This run uses the IHP SG13G2 PDK with a modified .lib file. The gates' delay, capacitance and power values were changed, so the results differ from those of the original IHP SG13G2. The other PDK files (.lef, .gds, wire RC) are unchanged.

`config.mk`:
```
export PLATFORM = ihp-sg13g2
export DESIGN_NAME = eth_mac_init
export DESIGN_NICKNAME = d
export VERILOG_FILES = /design/src/rtl/eth_pkg.sv /design/src/rtl/eth_reg_master.sv /design/src/rtl/eth_mac_init.sv
export SDC_FILE = /design/constraint.sdc
export NUM_CORES = 1
export LEC_CHECK = 0
export BUFFER_PORTS_ARGS = -buffer_cell sg13g2_buf_2
export CORE_ASPECT_RATIO = 1.2
export CORE_MARGIN = 25
export CORE_UTILIZATION = 30
export CTS_CLUSTER_DIAMETER = 40
export DETAILED_ROUTE_END_ITERATION = 10
export LIB_FILES = /design/modified/sg13g2_stdcell_typ_1p20V_25C.lib
export SYNTH_ARGS = -nofsm -noshare
export SYNTH_HDL_FRONTEND = slang
export SYNTH_SLANG_ARGS = --single-unit
```
`constraint.sdc`:
```
create_clock -name clk -period 1.9 [get_ports clk]
set_input_delay 0.19 -clock clk [delete_from_list [all_inputs] [get_ports clk]]
set_output_delay 0.19 -clock clk [all_outputs]
set_load 0.01 [all_outputs]
```
`src/rtl/eth_pkg.sv`:
```
// Shared definitions for the Ethernet MAC bring-up sequencer: control-port word
// addresses, command_config bit positions and the sequencer state encoding.
package eth_pkg;

  localparam logic [7:0] AddrCmdCfg = 8'h02;
  localparam logic [7:0] AddrMac0   = 8'h03;
  localparam logic [7:0] AddrMac1   = 8'h04;
  localparam logic [7:0] AddrFrmLen = 8'h05;

  localparam int unsigned TxEnaBit    = 0;
  localparam int unsigned RxEnaBit    = 1;
  localparam int unsigned EthSpeedBit = 3;
  localparam int unsigned PromisEnBit = 4;
  localparam int unsigned SwResetBit  = 13;

  typedef enum logic [3:0] {
    StIdle,
    StWrDis,
    StWrMac0,
    StWrMac1,
    StWrFrm,
    StWrRst,
    StPoll,
    StWrEn,
    StDone,
    StErr
  } state_e;

  // Base command_config value: only speed and promiscuous bits, MAC disabled.
  function automatic logic [31:0] cfg_word(input logic gig, input logic promisc);
    logic [31:0] w;
    w              = '0;
    w[EthSpeedBit] = gig;
    w[PromisEnBit] = promisc;
    return w;
  endfunction

endpackage

```
`src/rtl/eth_reg_master.sv`:
```
// Single-outstanding control-port master: holds strobe/address/data until
// waitrequest drops, then pulses xfer_done_o with the captured read data.
module eth_reg_master (
  input  logic        clk_i,
  input  logic        rst_ni,
  input  logic        cmd_valid_i,
  input  logic        cmd_wr_i,
  input  logic [7:0]  cmd_addr_i,
  input  logic [31:0] cmd_wdata_i,
  input  logic        reg_busy_i,
  input  logic [31:0] reg_rdata_i,
  output logic [7:0]  reg_addr_o,
  output logic        reg_wr_o,
  output logic        reg_rd_o,
  output logic [31:0] reg_wdata_o,
  output logic        xfer_done_o,
  output logic [31:0] rdata_o
);

  logic        wr_q, wr_d;
  logic        rd_q, rd_d;
  logic [7:0]  addr_q, addr_d;
  logic [31:0] wdata_q, wdata_d;
  logic        done_q, done_d;
  logic [31:0] rdata_q, rdata_d;

  always_comb begin
    wr_d    = wr_q;
    rd_d    = rd_q;
    addr_d  = addr_q;
    wdata_d = wdata_q;
    done_d  = 1'b0;
    rdata_d = rdata_q;
    if (wr_q || rd_q) begin
      // waitrequest is only meaningful while a strobe is up
      if (!reg_busy_i) begin
        wr_d   = 1'b0;
        rd_d   = 1'b0;
        done_d = 1'b1;
        if (rd_q) begin
          rdata_d = reg_rdata_i;
        end
      end
    end else if (cmd_valid_i) begin
      wr_d    = cmd_wr_i;
      rd_d    = !cmd_wr_i;
      addr_d  = cmd_addr_i;
      wdata_d = cmd_wr_i ? cmd_wdata_i : '0;
    end
  end

  always_ff @(posedge clk_i or negedge rst_ni) begin
    if (!rst_ni) begin
      wr_q    <= 1'b0;
      rd_q    <= 1'b0;
      addr_q  <= '0;
      wdata_q <= '0;
      done_q  <= 1'b0;
      rdata_q <= '0;
    end else begin
      wr_q    <= wr_d;
      rd_q    <= rd_d;
      addr_q  <= addr_d;
      wdata_q <= wdata_d;
      done_q  <= done_d;
      rdata_q <= rdata_d;
    end
  end

  assign reg_addr_o  = addr_q;
  assign reg_wr_o    = wr_q;
  assign reg_rd_o    = rd_q;
  assign reg_wdata_o = wdata_q;
  assign xfer_done_o = done_q;
  assign rdata_o     = rdata_q;

endmodule

```
`src/rtl/eth_mac_init.sv`:
```
// Ethernet MAC bring-up sequencer: disables the MAC, programs station address and
// frame length, issues a software reset, polls for its completion, then enables TX/RX.
module eth_mac_init
  import eth_pkg::*;
#(
  parameter logic [47:0] MAC_ADDR   = 48'h02_00_00_00_00_01,
  parameter logic [15:0] MAX_FRAME  = 16'd1518,
  parameter int unsigned POLL_LIMIT = 1024,
  parameter logic        PROMISC    = 1'b0
) (
  input  logic        clk,
  input  logic        reset_n,
  input  logic        start,
  input  logic        gig_mode,
  output logic [7:0]  reg_addr,
  output logic        reg_wr,
  output logic        reg_rd,
  output logic [31:0] reg_data_in,
  input  logic [31:0] reg_data_out,
  input  logic        reg_busy,
  output logic        busy,
  output logic        done,
  output logic        error
);

  localparam logic [16:0] PollLimit = 17'(POLL_LIMIT);

  state_e      state_q, state_d;
  logic        gig_q, gig_d;
  logic [15:0] poll_cnt_q, poll_cnt_d;
  logic        busy_q, busy_d;
  logic        done_q, done_d;
  logic        error_q, error_d;

  logic        launch;
  logic        cmd_wr;
  logic [7:0]  cmd_addr;
  logic [31:0] cmd_wdata;
  logic        xfer_done;
  logic [31:0] rdata;
  logic [16:0] poll_inc;
  logic [31:0] cfg;
  logic        unused_rdata;

  assign poll_inc     = {1'b0, poll_cnt_q} + 17'd1;
  assign unused_rdata = ^rdata;

  eth_reg_master u_reg_master (
    .clk_i       (clk),
    .rst_ni      (reset_n),
    .cmd_valid_i (launch),
    .cmd_wr_i    (cmd_wr),
    .cmd_addr_i  (cmd_addr),
    .cmd_wdata_i (cmd_wdata),
    .reg_busy_i  (reg_busy),
    .reg_rdata_i (reg_data_out),
    .reg_addr_o  (reg_addr),
    .reg_wr_o    (reg_wr),
    .reg_rd_o    (reg_rd),
    .reg_wdata_o (reg_data_in),
    .xfer_done_o (xfer_done),
    .rdata_o     (rdata)
  );

  // Next-state: each transfer is launched in the same cycle the state is entered.
  always_comb begin
    state_d    = state_q;
    gig_d      = gig_q;
    poll_cnt_d = poll_cnt_q;
    launch     = 1'b0;
    case (state_q)
      StIdle, StDone, StErr: begin
        if (start) begin
          state_d = StWrDis;
          gig_d   = gig_mode;
          launch  = 1'b1;
        end
      end
      StWrDis: begin
        if (xfer_done) begin
          state_d = StWrMac0;
          launch  = 1'b1;
        end
      end
      StWrMac0: begin
        if (xfer_done) begin
          state_d = StWrMac1;
          launch  = 1'b1;
        end
      end
      StWrMac1: begin
        if (xfer_done) begin
          state_d = StWrFrm;
          launch  = 1'b1;
        end
      end
      StWrFrm: begin
        if (xfer_done) begin
          state_d = StWrRst;
          launch  = 1'b1;
        end
      end
      StWrRst: begin
        if (xfer_done) begin
          state_d    = StPoll;
          poll_cnt_d = '0;
          launch     = 1'b1;
        end
      end
      StPoll: begin
        if (xfer_done) begin
          if (!rdata[SwResetBit]) begin
            state_d = StWrEn;
            launch  = 1'b1;
          end else begin
            poll_cnt_d = poll_inc[15:0];
            if (poll_inc >= PollLimit) begin
              state_d = StErr;
            end else begin
              launch = 1'b1;
            end
          end
        end
      end
      StWrEn: begin
        if (xfer_done) begin
          state_d = StDone;
        end
      end
      default: state_d = StIdle;
    endcase
  end

  // Command for the state being entered; uses the freshly latched speed bit.
  assign cfg = cfg_word(gig_d, PROMISC);

  always_comb begin
    cmd_wr    = 1'b1;
    cmd_addr  = AddrCmdCfg;
    cmd_wdata = '0;
    case (state_d)
      StWrDis: cmd_wdata = cfg;
      StWrMac0: begin
        cmd_addr  = AddrMac0;
        cmd_wdata = {MAC_ADDR[23:16], MAC_ADDR[31:24], MAC_ADDR[39:32], MAC_ADDR[47:40]};
      end
      StWrMac1: begin
        cmd_addr  = AddrMac1;
        cmd_wdata = {16'h0000, MAC_ADDR[7:0], MAC_ADDR[15:8]};
      end
      StWrFrm: begin
        cmd_addr  = AddrFrmLen;
        cmd_wdata = {16'h0000, MAX_FRAME};
      end
      StWrRst: cmd_wdata = cfg | (32'd1 << SwResetBit);
      StPoll:  cmd_wr = 1'b0;
      StWrEn:  cmd_wdata = cfg | (32'd1 << TxEnaBit) | (32'd1 << RxEnaBit);
      default: ;
    endcase
  end

  always_comb begin
    busy_d  = !(state_d inside {StIdle, StDone, StErr});
    done_d  = (state_d == StDone);
    error_d = (state_d == StErr);
  end

  always_ff @(posedge clk or negedge reset_n) begin
    if (!reset_n) begin
      state_q    <= StIdle;
      gig_q      <= 1'b0;
      poll_cnt_q <= '0;
      busy_q     <= 1'b0;
      done_q     <= 1'b0;
      error_q    <= 1'b0;
    end else begin
      state_q    <= state_d;
      gig_q      <= gig_d;
      poll_cnt_q <= poll_cnt_d;
      busy_q     <= busy_d;
      done_q     <= done_d;
      error_q    <= error_d;
    end
  end

  assign busy  = busy_q;
  assign done  = done_q;
  assign error = error_q;

endmodule
```
`ihp-sg13g2_excerpts/config.mk`:
```
# Some lines of ihp-sg13g2/config.mk
# The design's config.mk overrides what is set with ?=.
export DONT_USE_CELLS += \
sg13g2_lgcp_1 \
sg13g2_sighold \
sg13g2_slgcp_1 \
sg13g2_dfrbp_2
export CORE_MARGIN ?= 17.5
export PLACE_DENSITY ?= 0.65
export MIN_ROUTING_LAYER    ?= Metal2
export MAX_ROUTING_LAYER    ?= Metal5
```
`ihp-sg13g2_excerpts/tech.lef`:
```
# Some lines of ihp-sg13g2/lef/sg13g2_tech.lef
LAYER Metal1
  TYPE ROUTING ;
  DIRECTION HORIZONTAL ;
  PITCH 0.42 ;
  WIDTH 0.16 ;
END Metal1
LAYER Metal2
  TYPE ROUTING ;
  DIRECTION VERTICAL ;
  PITCH 0.48 ;
  WIDTH 0.20 ;
END Metal2
LAYER Metal3
  TYPE ROUTING ;
  DIRECTION HORIZONTAL ;
  PITCH 0.42 ;
  WIDTH 0.20 ;
END Metal3
LAYER Metal4
  TYPE ROUTING ;
  DIRECTION VERTICAL ;
  PITCH 0.48 ;
  WIDTH 0.20 ;
END Metal4
LAYER Metal5
  TYPE ROUTING ;
  DIRECTION HORIZONTAL ;
  PITCH 0.42 ;
  WIDTH 0.20 ;
END Metal5
# Some lines of ihp-sg13g2/lef/sg13g2_stdcell.lef
SITE CoreSite
  CLASS CORE ;
  SIZE 0.48 BY 3.78 ;
END CoreSite
```
`ihp-sg13g2_excerpts/setRC.tcl`:
```
# Some lines of ihp-sg13g2/setRC.tcl
# kohm/um and pF/um, for estimates until the routed wires are extracted.
set_layer_rc -layer Metal2 -resistance 2.53519E-03 -capacitance 1.69121E-04
set_layer_rc -layer Metal3 -resistance 1.54329E-03 -capacitance 1.82832E-04
set_layer_rc -layer Metal4 -resistance 6.31424E-04 -capacitance 1.66454E-04
set_layer_rc -layer Metal5 -resistance 6.84051E-04 -capacitance 8.57431E-05
set_wire_rc -signal -resistance 2.07259E-03 -capacitance 1.73072E-04
set_wire_rc -clock -resistance 2.48603E-03 -capacitance 1.44812E-04
```
`ihp-sg13g2_excerpts/modified/cells.lib`:
```
/* modified .lib (not the original values) */
/* Excerpt of the modified library that the flow read. It holds, for a selection of cell families,
   the type with the most total area after synthesis of run 1. It also covers part of the worst
   setup path after layout of run 1. Some of that path's arcs have their delay table, with only the
   index points near the path's slews and loads. Where several tables fit an arc's edges, the
   slowest sets its delay; tables that set no delay on this path are left out. The other tables are
   samples, cut to their first index points. Other cells, attributes and tables are omitted. */
/* /design/modified/sg13g2_stdcell_typ_1p20V_25C.lib (modified) */
library (sg13g2_stdcell_typ_1p20V_25C) {
  delay_model : table_lookup;
  capacitive_load_unit (1,pf);
  leakage_power_unit : "1pW";
  time_unit : "1ns";
  voltage_unit : "1V";
  nom_voltage : 1.2;
  power_lut_template (POWER_7x7ds1) {
    variable_1 : input_transition_time;
    variable_2 : total_output_net_capacitance;
  }
  lu_table_template (TIMING_DELAY_7x7ds1) {
    variable_1 : input_net_transition;
    variable_2 : total_output_net_capacitance;
  }
  power_lut_template (passive_POWER_7x1ds1) {
    variable_1 : input_transition_time;
  }
  cell (sg13g2_a21oi_1) {
    area : 9.072;
    cell_leakage_power : 116.767;
    pin (Y) {
      direction : "output";
      function : "!((A1*A2)+B1)";
    }
    pin (A1) {
      direction : "input";
      capacitance : 0.00319476;
      rise_capacitance : 0.00316508;
      fall_capacitance : 0.00322444;
    }
    pin (A2) {
      direction : "input";
      capacitance : 0.00323246;
      rise_capacitance : 0.00328157;
      fall_capacitance : 0.00318335;
    }
    pin (B1) {
      direction : "input";
      capacitance : 0.00305099;
      rise_capacitance : 0.00312573;
      fall_capacitance : 0.00297626;
    }
  }
  cell (sg13g2_a221oi_1) {
    area : 14.5152;
    pin (Y) {
      direction : "output";
      function : "!((A1*A2)+(B1*B2)+C1)";
      timing () {
        related_pin : "B1";
        timing_sense : negative_unate;
        timing_type : combinational;
        when : "(A1 * !A2 * B2 * !C1)";
        cell_rise (TIMING_DELAY_7x7ds1) {
          index_1 ("0.0186, 0.0966, 0.174");
          index_2 ("0.001, 0.0234, 0.039");
          values ( \
            "0.0820746, 0.25476, 0.373057", \
            "0.10501, 0.280317, 0.399128", \
            "0.121764, 0.302649, 0.421758" \
          );
        }
      }
    }
    pin (A1) {
      direction : "input";
      capacitance : 0.00314454;
      rise_capacitance : 0.00311773;
      fall_capacitance : 0.00317136;
    }
    pin (A2) {
      direction : "input";
      capacitance : 0.00318262;
      rise_capacitance : 0.00323381;
      fall_capacitance : 0.00313144;
    }
    pin (B1) {
      direction : "input";
      capacitance : 0.0031;
      rise_capacitance : 0.00309118;
      fall_capacitance : 0.00310882;
    }
    pin (B2) {
      direction : "input";
      capacitance : 0.00320183;
      rise_capacitance : 0.00327036;
      fall_capacitance : 0.0031333;
    }
    pin (C1) {
      direction : "input";
      capacitance : 0.00302725;
      rise_capacitance : 0.00310937;
      fall_capacitance : 0.00294514;
    }
  }
  cell (sg13g2_and2_1) {
    area : 9.072;
    cell_leakage_power : 72.9333;
    pin (X) {
      direction : "output";
      function : "(A*B)";
      timing () {
        related_pin : "A";
        timing_sense : positive_unate;
        timing_type : combinational;
        cell_rise (TIMING_DELAY_7x7ds1) {
          index_1 ("0.0186, 0.0966");
          index_2 ("0.001, 0.0234, 0.039");
          values ( \
            "0.0603307, 0.122925, 0.162694", \
            "0.0896234, 0.153103, 0.192804" \
          );
        }
      }
    }
    pin (A) {
      direction : "input";
      capacitance : 0.00358501;
      rise_capacitance : 0.00358756;
      fall_capacitance : 0.00358244;
    }
    pin (B) {
      direction : "input";
      capacitance : 0.00357593;
      rise_capacitance : 0.00365119;
      fall_capacitance : 0.00350066;
    }
  }
  cell (sg13g2_buf_1) {
    area : 7.2576;
    cell_leakage_power : 90.4599;
    pin (X) {
      direction : "output";
      function : "A";
      timing () {
        related_pin : "A";
        timing_sense : positive_unate;
        timing_type : combinational;
        cell_rise (TIMING_DELAY_7x7ds1) {
          index_1 ("0.0966, 0.174");
          index_2 ("0.0234, 0.039, 0.0648");
          values ( \
            "0.134305, 0.173588, 0.238221", \
            "0.153701, 0.192909, 0.257651" \
          );
        }
      }
      internal_power () {
        related_pin : "A";
        rise_power (POWER_7x7ds1) {
          index_1 ("0.0186, 0.0966, 0.174");
          index_2 ("0.001, 0.0234, 0.039");
          values ( \
            "0.00554299, 0.00594069, 0.00593047", \
            "0.00527976, 0.00560574, 0.00568023", \
            "0.00531661, 0.00555574, 0.0055641" \
          );
        }
      }
    }
    pin (A) {
      direction : "input";
      capacitance : 0.00332718;
      rise_capacitance : 0.00337031;
      fall_capacitance : 0.00328405;
    }
  }
  cell (sg13g2_dfrbpq_1) {
    area : 48.9888;
    cell_leakage_power : 316.52;
    pin (Q) {
      direction : "output";
      function : "IQ";
      timing () {
        related_pin : "CLK";
        timing_sense : non_unate;
        timing_type : rising_edge;
        cell_rise (TIMING_DELAY_7x7ds1) {
          index_1 ("0.0186, 0.0966");
          index_2 ("0.0234, 0.039");
          values ( \
            "0.194969, 0.233087", \
            "0.228538, 0.266758" \
          );
        }
      }
    }
    pin (CLK) {
      direction : "input";
      capacitance : 0.00282507;
      rise_capacitance : 0.00302874;
      fall_capacitance : 0.00258746;
      internal_power () {
        rise_power (passive_POWER_7x1ds1) {
          index_1 ("0.0186, 0.0966");
          values ( \
            "0.0177853, 0.0171634" \
          );
        }
      }
    }
    pin (D) {
      direction : "input";
      capacitance : 0.00144801;
      rise_capacitance : 0.00143772;
      fall_capacitance : 0.00145831;
    }
    pin (RESET_B) {
      direction : "input";
      capacitance : 0.00518839;
      rise_capacitance : 0.00519852;
      fall_capacitance : 0.00517995;
    }
    ff (IQ,IQN) {
      clear : "RESET_B'";
      clocked_on : "CLK";
      next_state : "D";
    }
  }
  cell (sg13g2_inv_1) {
    area : 5.4432;
    cell_leakage_power : 33.3917;
    pin (Y) {
      direction : "output";
      function : "!(A)";
      timing () {
        related_pin : "A";
        timing_sense : negative_unate;
        timing_type : combinational;
        cell_rise (TIMING_DELAY_7x7ds1) {
          index_1 ("0.0186, 0.0966, 0.174");
          index_2 ("0.001, 0.0234");
          values ( \
            "0.027968, 0.11546", \
            "0.0541734, 0.173235", \
            "0.0672646, 0.219001" \
          );
        }
      }
    }
    pin (A) {
      direction : "input";
      capacitance : 0.00389973;
      rise_capacitance : 0.00397011;
      fall_capacitance : 0.00382937;
    }
  }
  cell (sg13g2_mux2_1) {
    area : 18.144;
    cell_leakage_power : 169.974;
    pin (X) {
      direction : "output";
      function : "(!S*A0)+(S*A1)";
      timing () {
        related_pin : "A0";
        timing_sense : positive_unate;
        timing_type : combinational;
        cell_rise (TIMING_DELAY_7x7ds1) {
          index_1 ("0.0186, 0.0966");
          index_2 ("0.001, 0.0234");
          values ( \
            "0.0692086, 0.131073", \
            "0.100319, 0.162475" \
          );
        }
      }
    }
    pin (A0) {
      direction : "input";
      capacitance : 0.00314202;
      rise_capacitance : 0.00319;
      fall_capacitance : 0.00309403;
    }
    pin (A1) {
      direction : "input";
      capacitance : 0.00325961;
      rise_capacitance : 0.0033074;
      fall_capacitance : 0.00321182;
    }
    pin (S) {
      direction : "input";
      capacitance : 0.00570685;
      rise_capacitance : 0.00575915;
      fall_capacitance : 0.00565455;
    }
  }
  cell (sg13g2_nand2_1) {
    area : 7.2576;
    cell_leakage_power : 45.4975;
    pin (Y) {
      direction : "output";
      function : "!(A*B)";
    }
    pin (A) {
      direction : "input";
      capacitance : 0.00406916;
      rise_capacitance : 0.00412797;
      fall_capacitance : 0.00401035;
    }
    pin (B) {
      direction : "input";
      capacitance : 0.00419915;
      rise_capacitance : 0.0043654;
      fall_capacitance : 0.00403288;
    }
  }
  cell (sg13g2_nand2b_1) {
    area : 9.072;
    pin (Y) {
      direction : "output";
      function : "!(!A_N*B)";
      timing () {
        related_pin : "A_N";
        timing_sense : positive_unate;
        timing_type : combinational;
        cell_rise (TIMING_DELAY_7x7ds1) {
          index_1 ("0.0966, 0.174, 0.3294");
          index_2 ("0.0234, 0.039, 0.0648");
          values ( \
            "0.125733, 0.16201, 0.221774", \
            "0.143692, 0.179912, 0.239645", \
            "0.170151, 0.206298, 0.265631" \
          );
        }
      }
    }
    pin (A_N) {
      direction : "input";
      capacitance : 0.00316147;
      rise_capacitance : 0.00320366;
      fall_capacitance : 0.00311929;
    }
    pin (B) {
      direction : "input";
      capacitance : 0.00426577;
      rise_capacitance : 0.00443263;
      fall_capacitance : 0.00409893;
    }
  }
  cell (sg13g2_nor2_1) {
    area : 7.2576;
    cell_leakage_power : 52.2418;
    pin (Y) {
      direction : "output";
      function : "!(A+B)";
    }
    pin (A) {
      direction : "input";
      capacitance : 0.00392248;
      rise_capacitance : 0.00388571;
      fall_capacitance : 0.00395924;
    }
    pin (B) {
      direction : "input";
      capacitance : 0.00376559;
      rise_capacitance : 0.00386067;
      fall_capacitance : 0.00367049;
    }
  }
  cell (sg13g2_nor3_2) {
    area : 16.3296;
    pin (Y) {
      direction : "output";
      function : "!(A+B+C)";
      timing () {
        related_pin : "A";
        timing_sense : negative_unate;
        timing_type : combinational;
        cell_rise (TIMING_DELAY_7x7ds1) {
          index_1 ("0.174, 0.3294, 0.6408");
          index_2 ("0.001, 0.0468");
          values ( \
            "0.125143, 0.368913", \
            "0.146528, 0.413595", \
            "0.170003, 0.488116" \
          );
        }
      }
    }
    pin (A) {
      direction : "input";
      capacitance : 0.00743;
      rise_capacitance : 0.00734514;
      fall_capacitance : 0.00751486;
    }
    pin (B) {
      direction : "input";
      capacitance : 0.00741982;
      rise_capacitance : 0.00741769;
      fall_capacitance : 0.00742194;
    }
    pin (C) {
      direction : "input";
      capacitance : 0.00718769;
      rise_capacitance : 0.00740866;
      fall_capacitance : 0.0069667;
    }
  }
  cell (sg13g2_o21ai_1) {
    area : 9.072;
    cell_leakage_power : 115.242;
    pin (Y) {
      direction : "output";
      function : "!((A1+A2)*B1)";
      timing () {
        related_pin : "A2";
        timing_sense : negative_unate;
        timing_type : combinational;
        cell_fall (TIMING_DELAY_7x7ds1) {
          index_1 ("0.174, 0.3294, 0.6408");
          index_2 ("0.001, 0.0234");
          values ( \
            "0.0797876, 0.209511", \
            "0.0957199, 0.258862", \
            "0.112259, 0.333297" \
          );
        }
      }
      internal_power () {
        related_pin : "B1";
        rise_power (POWER_7x7ds1) {
          index_1 ("0.0186, 0.0966, 0.174");
          index_2 ("0.001, 0.0234");
          values ( \
            "0.00276182, 0.00359934", \
            "0.00251171, 0.00321443", \
            "0.00275352, 0.00297853" \
          );
        }
      }
    }
    pin (A1) {
      direction : "input";
      capacitance : 0.00380985;
      rise_capacitance : 0.00391452;
      fall_capacitance : 0.00370518;
    }
    pin (A2) {
      direction : "input";
      capacitance : 0.00377488;
      rise_capacitance : 0.00398612;
      fall_capacitance : 0.00356364;
    }
    pin (B1) {
      direction : "input";
      capacitance : 0.00362688;
      rise_capacitance : 0.00372857;
      fall_capacitance : 0.00352519;
    }
  }
  cell (sg13g2_or4_1) {
    area : 14.5152;
    cell_leakage_power : 71.9832;
    pin (X) {
      direction : "output";
      function : "(A+B+C+D)";
      timing () {
        related_pin : "A";
        timing_sense : positive_unate;
        timing_type : combinational;
        cell_rise (TIMING_DELAY_7x7ds1) {
          index_1 ("0.0186, 0.0966");
          index_2 ("0.001, 0.0234, 0.039");
          values ( \
            "0.063497, 0.12896, 0.170493", \
            "0.103992, 0.169311, 0.210859" \
          );
        }
      }
    }
    pin (A) {
      direction : "input";
      capacitance : 0.00328657;
      rise_capacitance : 0.0033033;
      fall_capacitance : 0.00326984;
    }
    pin (B) {
      direction : "input";
      capacitance : 0.00317138;
      rise_capacitance : 0.00321596;
      fall_capacitance : 0.00312682;
    }
    pin (C) {
      direction : "input";
      capacitance : 0.00312978;
      rise_capacitance : 0.00319452;
      fall_capacitance : 0.00306504;
    }
    pin (D) {
      direction : "input";
      capacitance : 0.00302551;
      rise_capacitance : 0.00315794;
      fall_capacitance : 0.00289307;
    }
  }
  cell (sg13g2_tielo) {
    area : 7.2576;
    cell_leakage_power : 39.3366;
    pin (L_LO) {
      direction : "output";
      function : "0";
    }
  }
  cell (sg13g2_xor2_1) {
    area : 14.5152;
    cell_leakage_power : 121.979;
    pin (X) {
      direction : "output";
      function : "(A^B)";
      timing () {
        related_pin : "A";
        timing_sense : non_unate;
        timing_type : combinational;
        cell_rise (TIMING_DELAY_7x7ds1) {
          index_1 ("0.0186, 0.0966");
          index_2 ("0.001, 0.0234");
          values ( \
            "0.0552026, 0.179227", \
            "0.0820992, 0.210341" \
          );
        }
      }
    }
    pin (A) {
      direction : "input";
      capacitance : 0.00723904;
      rise_capacitance : 0.0073252;
      fall_capacitance : 0.00715287;
    }
    pin (B) {
      direction : "input";
      capacitance : 0.00647087;
      rise_capacitance : 0.00657313;
      fall_capacitance : 0.00636861;
    }
  }
}
```
(results with the modified .lib)
Yosys cells after proc, flatten, opt, wreduce, memory -nomap -nowiden
Index checks and enable logic that the tools add are counted.

word-level totals
  bits in registers = 81
  input bits = 37
  output and inout port bits = 45
  logic and storage cells = 85

operators by class
  add/subtract/negate cells = 1
  magnitude comparators = 1
  equal/unequal tests = 22
  muxes and demuxes = 34
  bitwise logic cells = 2
  reduce and logical (&&, ||, !) cells = 13

operator list
  operator                                                number
  one-hot mux 14 bit (6 select lines)                     1
  2-to-1 mux 16 bit                                       3
  2-to-1 mux 4 bit                                        10
  == test 4 x 3 -> 1 bit (second input constant)          8
  one-hot mux 16 bit (2 select lines)                     1
  one-hot mux 4 bit (8 select lines)                      1
  adder 16 x 1 -> 17 bit (second input constant)          1
  >= comparator 17 x 11 -> 1 bit (second input constant)  1
  == test 4 x 2 -> 1 bit (second input constant)          4
  == test 4 bit (second input constant)                   4
  2-to-1 mux 1 bit                                        15
  2-to-1 mux 14 bit                                       1
  one-hot mux 3 bit (3 select lines)                      1
  == test 4 x 1 -> 1 bit (second input constant)          2
  zero test 4 bit                                         2
  inequality test 2 x 1 -> 1 bit (second input constant)  3
  OR reduction 5 bit                                      1
  AND reduction 2 bit                                     2
  AND reduction 4 bit                                     1
  nonzero test 2 bit                                      2
  one-hot mux 1 bit (3 select lines)                      1
  AND reduction 3 bit                                     1
  nonzero test 3 bit                                      1
  OR reduction 3 bit                                      1
  4 further kinds                                         5

Depth between registers and ports, before layout
Gate-level depths: netlist of run 1.

  depth after elaboration = 10
  gate-level depth with buffers = 8

Hierarchy
Synthesis of run 1 repeated with hierarchy kept, for this count alone.

second synthesis, totals
  cells, all modules = 377
  area total of the unflattened synthesis = 8,204.6 um^2

by module, submodules not included
  module          instances  cells an instance  area each (um^2)
  eth_reg_master  1          200                5,524.8
  eth_mac_init    1          177                2,679.8

Least setup slack after synthesis of run 1
OpenSTA, ideal clock, no wires.

  path kind = register to register
  from = register poll_cnt_q[0]
  to = register poll_cnt_q[14]
  library setup time = 0.107 ns
  arrival = 1.208 ns
  required time = 1.793 ns
  setup slack = 0.585 ns
  cell stages (with the launch flop) = 7
  buffers on the path = 0
  path through = dfrbpq_1 > nand4_1 > nor4_2 > nand4_1 > nor2_2 > xnor2_1 > nor2_1

between the ends
  longest elaborated chain between the ends = 4

RTL lines
  item                                 line                 RTL
  start: declaration                   eth_mac_init.sv:30   logic [15:0] poll_cnt_q, poll_cnt_d;
  start signal: assignment             eth_mac_init.sv:179  poll_cnt_q <= poll_cnt_d;
  adder 16 x 1 -> 17 bit               eth_mac_init.sv:45   assign poll_inc = {1'b0, poll_cnt_q} + 17'd1;
  2-to-1 mux 16 bit                    eth_mac_init.sv:112  if (!rdata[SwResetBit]) begin
  2-to-1 mux 16 bit                    eth_mac_init.sv:111  if (xfer_done) begin
  one-hot mux 16 bit (2 select lines)  eth_mac_init.sv:71   case (state_q)

Every way passes these cells. The select of a mux whose other input is x is not followed.
A chain may end at the register's enable or synchronous reset.

Worst setup path after layout of run 1
  from = register poll_cnt_q[0]
  to = register u_reg_master.addr_q[0] (netlist: u_reg_master.reg_addr_o[0])

between the ends
  longest elaborated chain between the ends = 8

RTL lines
  item                                                              line                  RTL
  adder 16 x 1 -> 17 bit (*)                                        eth_mac_init.sv:45
  >= comparator 17 x 11 -> 1 bit (*)                                eth_mac_init.sv:117   if (poll_inc >= PollLimit) begin
  2-to-1 mux 4 bit                                                  eth_mac_init.sv:117
  2-to-1 mux 4 bit                                                  eth_mac_init.sv:112
  2-to-1 mux 4 bit                                                  eth_mac_init.sv:111
  one-hot mux 4 bit (8 select lines)                                eth_mac_init.sv:71
  == test 4 x 3 -> 1 bit or == test 4 x 2 -> 1 bit (tied branches)  eth_mac_init.sv:141   case (state_d)
  one-hot mux 3 bit (3 select lines)                                eth_mac_init.sv:141
  end signal: assignment                                            eth_reg_master.sv:63  addr_q <= addr_d;
  end: declaration                                                  eth_reg_master.sv:22  logic [7:0] addr_q, addr_d;

Mark *: on every way between the ends. The rest lies on a longest branch, timed or not.

Cells and area after synthesis of run 1, for the excerpt's cell types
cells by type
  cell type                      number  area (um^2)
  dfrbpq_1                       36      1,763.6
  o21ai_1                        36      326.6
  buf_1                          37      268.5
  nand2_1                        20      145.2
  a21oi_1                        12      108.9
  nand2b_1                       12      108.9
  mux2_1                         5       90.7
  nor2_1                         12      87.1
  and2_1                         8       72.6
  inv_1                          9       49.0
  xor2_1                         3       43.5
  nor3_2                         2       32.7
  a221oi_1                       2       29.0
  or4_1                          1       14.5
  tielo                          1       7.3
  types not in the excerpt (20)  59      700.3
  total                          255     3,848.3

Cell delays on the worst setup path of the routed design of run 1
Extracted parasitics: loads include the wires, and delays are computed at the effective capacitance, not at the whole load.

launch
  path kind = register to register
  launch clock arrival = 0.2194 ns

arcs
  cell type  pins      transitions   input wire delay (ns)  input slew (ns)  output load (pF)  cell delay (ns)
  dfrbpq_1   CLK to Q  rise to rise  0.0000                 0.0361           0.0382            0.2383
  nand4_1    B to Y    rise to fall  0.0007                 0.1408           0.0306            0.2946
  nor3_2     A to Y    fall to rise  0.0006                 0.2962           0.0157            0.2258
  o21ai_1    A2 to Y   rise to fall  0.0002                 0.1764           0.0065            0.1119
  a221oi_1   B1 to Y   fall to rise  0.0001                 0.0725           0.0065            0.1410
  buf_1      A to X    rise to rise  0.0001                 0.1283           0.0453            0.1968
  nand2b_1   A_N to Y  rise to rise  0.0011                 0.1707           0.0361            0.1719
  a21o_1     A2 to X   rise to rise  0.0004                 0.1312           0.0022            0.1140

at the end point
  arrival = 1.7170 ns
  required time = 2.0187 ns
  setup slack = 0.3017 ns

(results with the modified .lib)
==> results of run 1 <==
-- flip-flops by register name, indices dropped and copies added (netlist names), 3 cells and up --
signal	count
poll_cnt_q	16
state_q	4
u_reg_master.reg_addr_o	3
u_reg_master.reg_wdata_o	5
-- layout by cell type (no fill, tap or decap), drive strengths merged --
cell / n
nor2: 15
nor4: 6
nand2: 21
nand4: 8
mux2: 6
o21ai: 36
a221oi: 2
and2: 8
nand2b: 12
nor2b: 4
or3: 1
inv: 9
or4: 1
a21o: 3
or2: 1
tielo: 27
and3: 5
nand3b: 6
a22oi: 2
xor2: 3
nor3: 5
nand3: 9
xnor2: 2
a21oi: 12
dfrbpq: 36
buf: 54
-- area by class of cell --
cell class	count	area [um^2]
fill	834	8210
sequential	36	1760
multi-input combinational	168	1700
timing repair buffer	41	339
tie	27	196
clock buffer	13	160
inverter	9	49.0
-- worst max-delay path: cells and delay by family, from the launching register on --
family,cells,cell delay [ps]
simple gates,3,690
flops,1,240
buf+inv,1,200
compound gates,3,360
-- cells by family after synthesis --
| group | count (synthesis) | share of synthesized area, % |
|---|---|---|
| other cells | 1 | 0.189 |
| buf+inv | 50 | 9.71 |
| flops | 36 | 45.8 |
| compound gates | 55 | 13.6 |
| mux | 6 | 2.88 |
| xor+xnor | 5 | 1.89 |
| simple gates | 102 | 25.9 |
-- worst paths after layout --
path	end	slack [ps]	cells after the start
max	u_reg_master.reg_addr_o[0]	300	7
min	u_reg_master.xfer_done_o	110	2
max reg2reg	u_reg_master.reg_addr_o[0]	300	7
min reg2reg	gig_q	260	2
max in group asynchronous	state_q[1]	1270	3
min in group asynchronous	poll_cnt_q[14]	180	1
-- where the power goes --
part	total, mW	internal [mW]	switching (mW)
registers	2.13	2.02	0.113
logic	0.928	0.428	0.500
clock network	0.383	0.191	0.192
total	3.44	2.63	0.806
-- per-layer routing --
metal   up-vias  global-route usage, %  wire [um]
Metal5        -                      0          0
Metal4        0                      0        161
Metal3       29                   6.03       3220
Metal2      799                   10.1       4010
Metal1      933                      -          -
-- metrics by stage --
stage          hold slack (ps)  cells  instance area [um^2]
3_3_place_gp               248    281                  4050
3_5_place_dp               256    281                  4050
2_1_floorplan              238    281                  4040
5_1_grt                   89.8    294                  4210
6_report                   109    294                  4210
4_1_cts                    104    294                  4210
==> results.py, run 1 <==
metrics = {
    "floorplan": {
        "die_y_um": 174,
        "core-area_um2": 12400,
        "die_area_um2": 26700,
        "initial_core_util_pct": 31.0,
        "row_count": 32,
        "n_tap_cell": 0,
        "die_w_um": 153,
        "boundaryPins": 82,
    },
    "placed_design": {
        "hpwl_um": 5910,
        "gp_congestion": 0.510,
        "pre_cts_ws_ps": 330,
        "portBuffers": 23,
    },
    "logic_synthesis": {
        "synthCells": 255,
        "synth.most_common_cell": "buf_1",
        "ys_ff_latch": 36,
        "yosys-top-cells-area": "dfrbpq_1 46%, o21ai_1 8.5%, buf_1 7.0%",
        "synthesis.area_um2": 3850,
        "yosysTopAreaCellShare_pct": 45.8,
        "yosysTopAreaCell": "dfrbpq_1",
        "synth.distinct_cells": 35,
        "postSynthAreaPerCell_um2": 15.1,
        "yosys_warnings": 1,
        "synth-seq-area-share_pct": 45.8,
        "ys.flop_type": "dfrbpq_1",
        "synth_common_cells": "37 x buf_1, 36 x dfrbpq_1, 36 x o21ai_1, 20 x nand2_1",
    },
    "clock_network": {
        "cts_sinks": 36,
        "postCtsSetupBuffers": 0,
        "ctsHoldBuffers": 0,
        "clock_path_buffers": 2,
        "cts-resized-gates": 0,
        "path_clk_slew_ps": 40,
        "htreeDepth": 3,
        "cts_tree": "built",
        "insertion_delay_ps": 220,
        "numCtsBuffers": 9,
        "clock-root-buffer": "buf_4",
    },
    "finish": {
        "final_util_pct": 33.9,
        "drive_above_1_share_pct": 14.6,
        "area_growth_pct": 9.43,
        "insertedDiodeCount": 0,
        "fin_nets": 329,
    },
    "timing": {
        "fanout_violations": 0,
        "hold_viol": 0,
        "tns_ps": 0,
        "rsz0062_at_grt": "no",
        "skew_ps": 4.81,
        "relSlewSlack_pct": 84.2,
        "worst_pin_slew_ps": 396,
        "setup_viol": 0,
        "fmax_mhz": 626,
        "setup_slack_ps": 302,
        "slew_viol_final": 0,
        "post-route-period-util_pct": 84.1,
        "final.min_clock_period_ps": 1600,
    },
    "power": {
        "peakVddDrop_mv": 8.24,
        "power_density_nw_per_um2": 817,
        "total_power_mw": 3.44,
        "power.static_leakage_nw": 359,
    },
    "setup_path": {
        "startpoint_type": "flip-flop",
        "cp-startpoint": "poll_cnt_q[0]",
        "crit_path_end_kind": "flip-flop",
        "cp.required_ps": 2020,
        "worstPathMaxFanout": 8,
        "slowest_delay_ps": 290,
        "crit_type": "flip-flop to flip-flop",
        "r2r_start": "poll_cnt_q[0]",
        "crit_chain": "nand4_1, nor3_2, o21ai_1, a221oi_1, buf_1, nand2b_1, a21o_1",
        "cp_slowest_cell": "nand4_1",
        "critPathArrivalTime_ps": 1720,
    },
    "grt": {
        "grt_pass1_vias": 1749,
        "grt_overflow": 0,
        "grt_max_degree": 9,
        "gr-usage-all-layers_pct": 3.92,
        "grt_pass1_wl_um": 11500,
        "antenna_found_initial": 0,
    },
    "status": {
        "status": "finished clean",
    },
    "detailed_routing": {
        "ant_nets": 0,
        "firstDrtPassIters": 4,
        "via_count": 1761,
        "via_per_inst": 5.99,
        "drc": 0,
        "drt_iter0_drc": 93,
        "routedWlPerCell_um": 25.1,
        "wirelength_um": 7390,
    },
    "hold_path": {
        "hold_path_class": "input port to flip-flop",
        "min-delay-start": "reg_busy",
    },
    "run": {
        "max-cap-violations": 0,
    },
}
No activity file was read; power rests on OpenSTA's default activity.
==> run 2: changes to the inputs <==
==> constraint.sdc (replaced) <==
create_clock -name clk -period 1.4 [get_ports clk]
set_input_delay 0.14 -clock clk [delete_from_list [all_inputs] [get_ports clk]]
set_output_delay 0.14 -clock clk [all_outputs]
set_load 0.01 [all_outputs]
(results with the modified .lib)
==> results.py, run 2 (synthesized netlist as in run 1, its figures left out) <==
metrics = {
    "timing": {
        "relSlewSlack_pct": 84.3,
        "fanout_violations": 0,
        "hold_viol": 0,
        "fmax_mhz": 766,
        "rsz0062_at_grt": "no",
        "worst_pin_slew_ps": 393,
        "setup_viol": 0,
        "tns_ps": 0,
        "post-route-period-util_pct": 93.3,
        "setup_slack_ps": 94.5,
        "slew_viol_final": 0,
        "skew_ps": 7.97,
        "final.min_clock_period_ps": 1310,
    },
    "power": {
        "power_frac_clock_pct": 10.9,
        "combPwrFrac_pct": 28.7,
        "seq_power_share_pct": 60.3,
        "power_density_nw_per_um2": 1080,
        "power.static_leakage_nw": 353,
        "peakVddDrop_mv": 15.9,
        "power.internal_mw": 3.65,
        "switchingPower_mw": 1.14,
        "p_sw_share_pct": 23.8,
    },
    "placed_design": {
        "gp_congestion": 0.509,
        "pre_cts_ws_ps": 25.5,
        "portBuffers": 23,
        "hpwl_um": 6170,
    },
    "setup_path": {
        "worstPathMaxFanout": 7,
        "crit_chain": "nand4_1, buf_2, nor3_2, o21ai_1, a221oi_1, buf_4, nand2b_2, a21o_1",
        "startpoint_type": "flip-flop",
        "crit_path_end_kind": "flip-flop",
        "cp.required_ps": 1510,
        "rrSetupSlack_ps": 90,
        "cp_slowest_cell": "dfrbpq_1",
        "crit_type": "flip-flop to flip-flop",
        "critPathArrivalTime_ps": 1420,
        "slowest_delay_ps": 210,
    },
    "grt": {
        "grt_pass1_vias": 1830,
        "grt_overflow": 0,
        "gr-usage-all-layers_pct": 3.98,
        "grt_pass1_wl_um": 11900,
        "antenna_found_initial": 0,
        "grt_max_degree": 9,
    },
    "clock_network": {
        "numCtsBuffers": 9,
        "clock_path_buffers": 2,
        "cts_tree": "built",
        "ctsHoldBuffers": 0,
        "htreeDepth": 3,
        "insertion_delay_ps": 220,
        "path_clk_slew_ps": 40,
        "cts_sinks": 36,
        "clock-root-buffer": "buf_4",
    },
    "detailed_routing": {
        "via_count": 1804,
        "ant_nets": 0,
        "firstDrtPassIters": 4,
        "drc": 0,
        "via_per_inst": 5.69,
        "drt_iter0_drc": 131,
        "wirelength_um": 7650,
        "routedWlPerCell_um": 24.1,
    },
    "finish": {
        "area_growth_pct": 14.9,
        "fillerInstances": 807,
        "fin_nets": 352,
        "insertedDiodeCount": 0,
        "drive_above_1_share_pct": 17.4,
        "regMostFlops": "poll_cnt_q",
        "final_util_pct": 35.6,
        "final_cell_mix": "38 x buf_1, 36 x o21ai_1, 35 x dfrbpq_1",
        "mostFrequentLayoutCell": "buf_1",
        "largest_reg_flops": 16,
    },
    "floorplan": {
        "row_count": 32,
        "boundaryPins": 82,
        "initial_core_util_pct": 31.0,
        "core-area_um2": 12400,
        "die_w_um": 153,
        "die_area_um2": 26700,
        "die_y_um": 174,
        "n_tap_cell": 0,
    },
    "status": {
        "status": "finished clean",
    },
    "run": {
        "max-cap-violations": 0,
    },
    "hold_path": {
        "hold_path_class": "input port to flip-flop",
    },
}
## run 2: cell count changes in the layout (fill, tap and decap cells not counted), sizes merged
cell	delta
buf	+23
## run 2: repair_timing
item,CTS,global route
resized for setup,0,5
setup endpoints to repair,0,14
setup buffers,0,2
## run 2: area by class of cell
class | count | area, um^2 | share of cell area (%)
Sequential cell | 36 | 1770 | 39.9
Inverter | 9 | 49.0 | 1.11
Multi-Input combinational cell | 168 | 1730 | 39.1
Timing Repair Buffer | 64 | 524 | 11.9
Clock buffer | 13 | 160 | 3.61
Tie cell | 27 | 196 | 4.43
## run 2: path summary, 6_finish.rpt
check | startpoint | to | cells past startpoint
max | poll_cnt_q[6] | u_reg_master.reg_addr_o[0] | 8
min | reg_busy | u_reg_master.xfer_done_o | 2
max reg2reg | poll_cnt_q[6] | u_reg_master.reg_addr_o[0] | 8
min reg2reg | gig_q | gig_q | 2
max in group asynchronous | reset_n | poll_cnt_q[6] | 2
min in group asynchronous | reset_n | poll_cnt_q[12] | 1
## run 2: power groups by stage
stage               clock network [mW]  logic, mW  registers, mW
detailed placement                   0       1.35           2.91
global placement                     0       1.33           2.91
finish                           0.523       1.38           2.89
global route                     0.587       1.51           2.91
CTS                              0.534       1.35           2.89
floorplan                            0       1.01           2.89
## run 2: layer usage
layer	vias up	wire length (um)	global-route usage, %
Metal1	977	-	-
Metal2	800	4240	10.8
Metal3	27	3260	5.71
Metal4	0	144	0
Metal5	-	0	0
## run 2: stage by stage
step | hold slack (ps) | instance area, um^2 | power [mW] | instances
floorplan | 195 | 4040 | 3.90 | 281
global placement | 248 | 4220 | 4.24 | 302
detailed placement | 254 | 4220 | 4.26 | 302
CTS | 63.8 | 4380 | 4.77 | 315
global route | 49.6 | 4420 | 5.01 | 317
finish | 71.8 | 4420 | 4.79 | 317
## run 2: critical path, delay by kind of cell (launching register included)
kind / cells / cell delay, ps
DFF: 1 / 210
and+or+nand+nor: 3 / 350
AOI/OAI and AO/OA: 3 / 370
buffers and inverters: 2 / 260
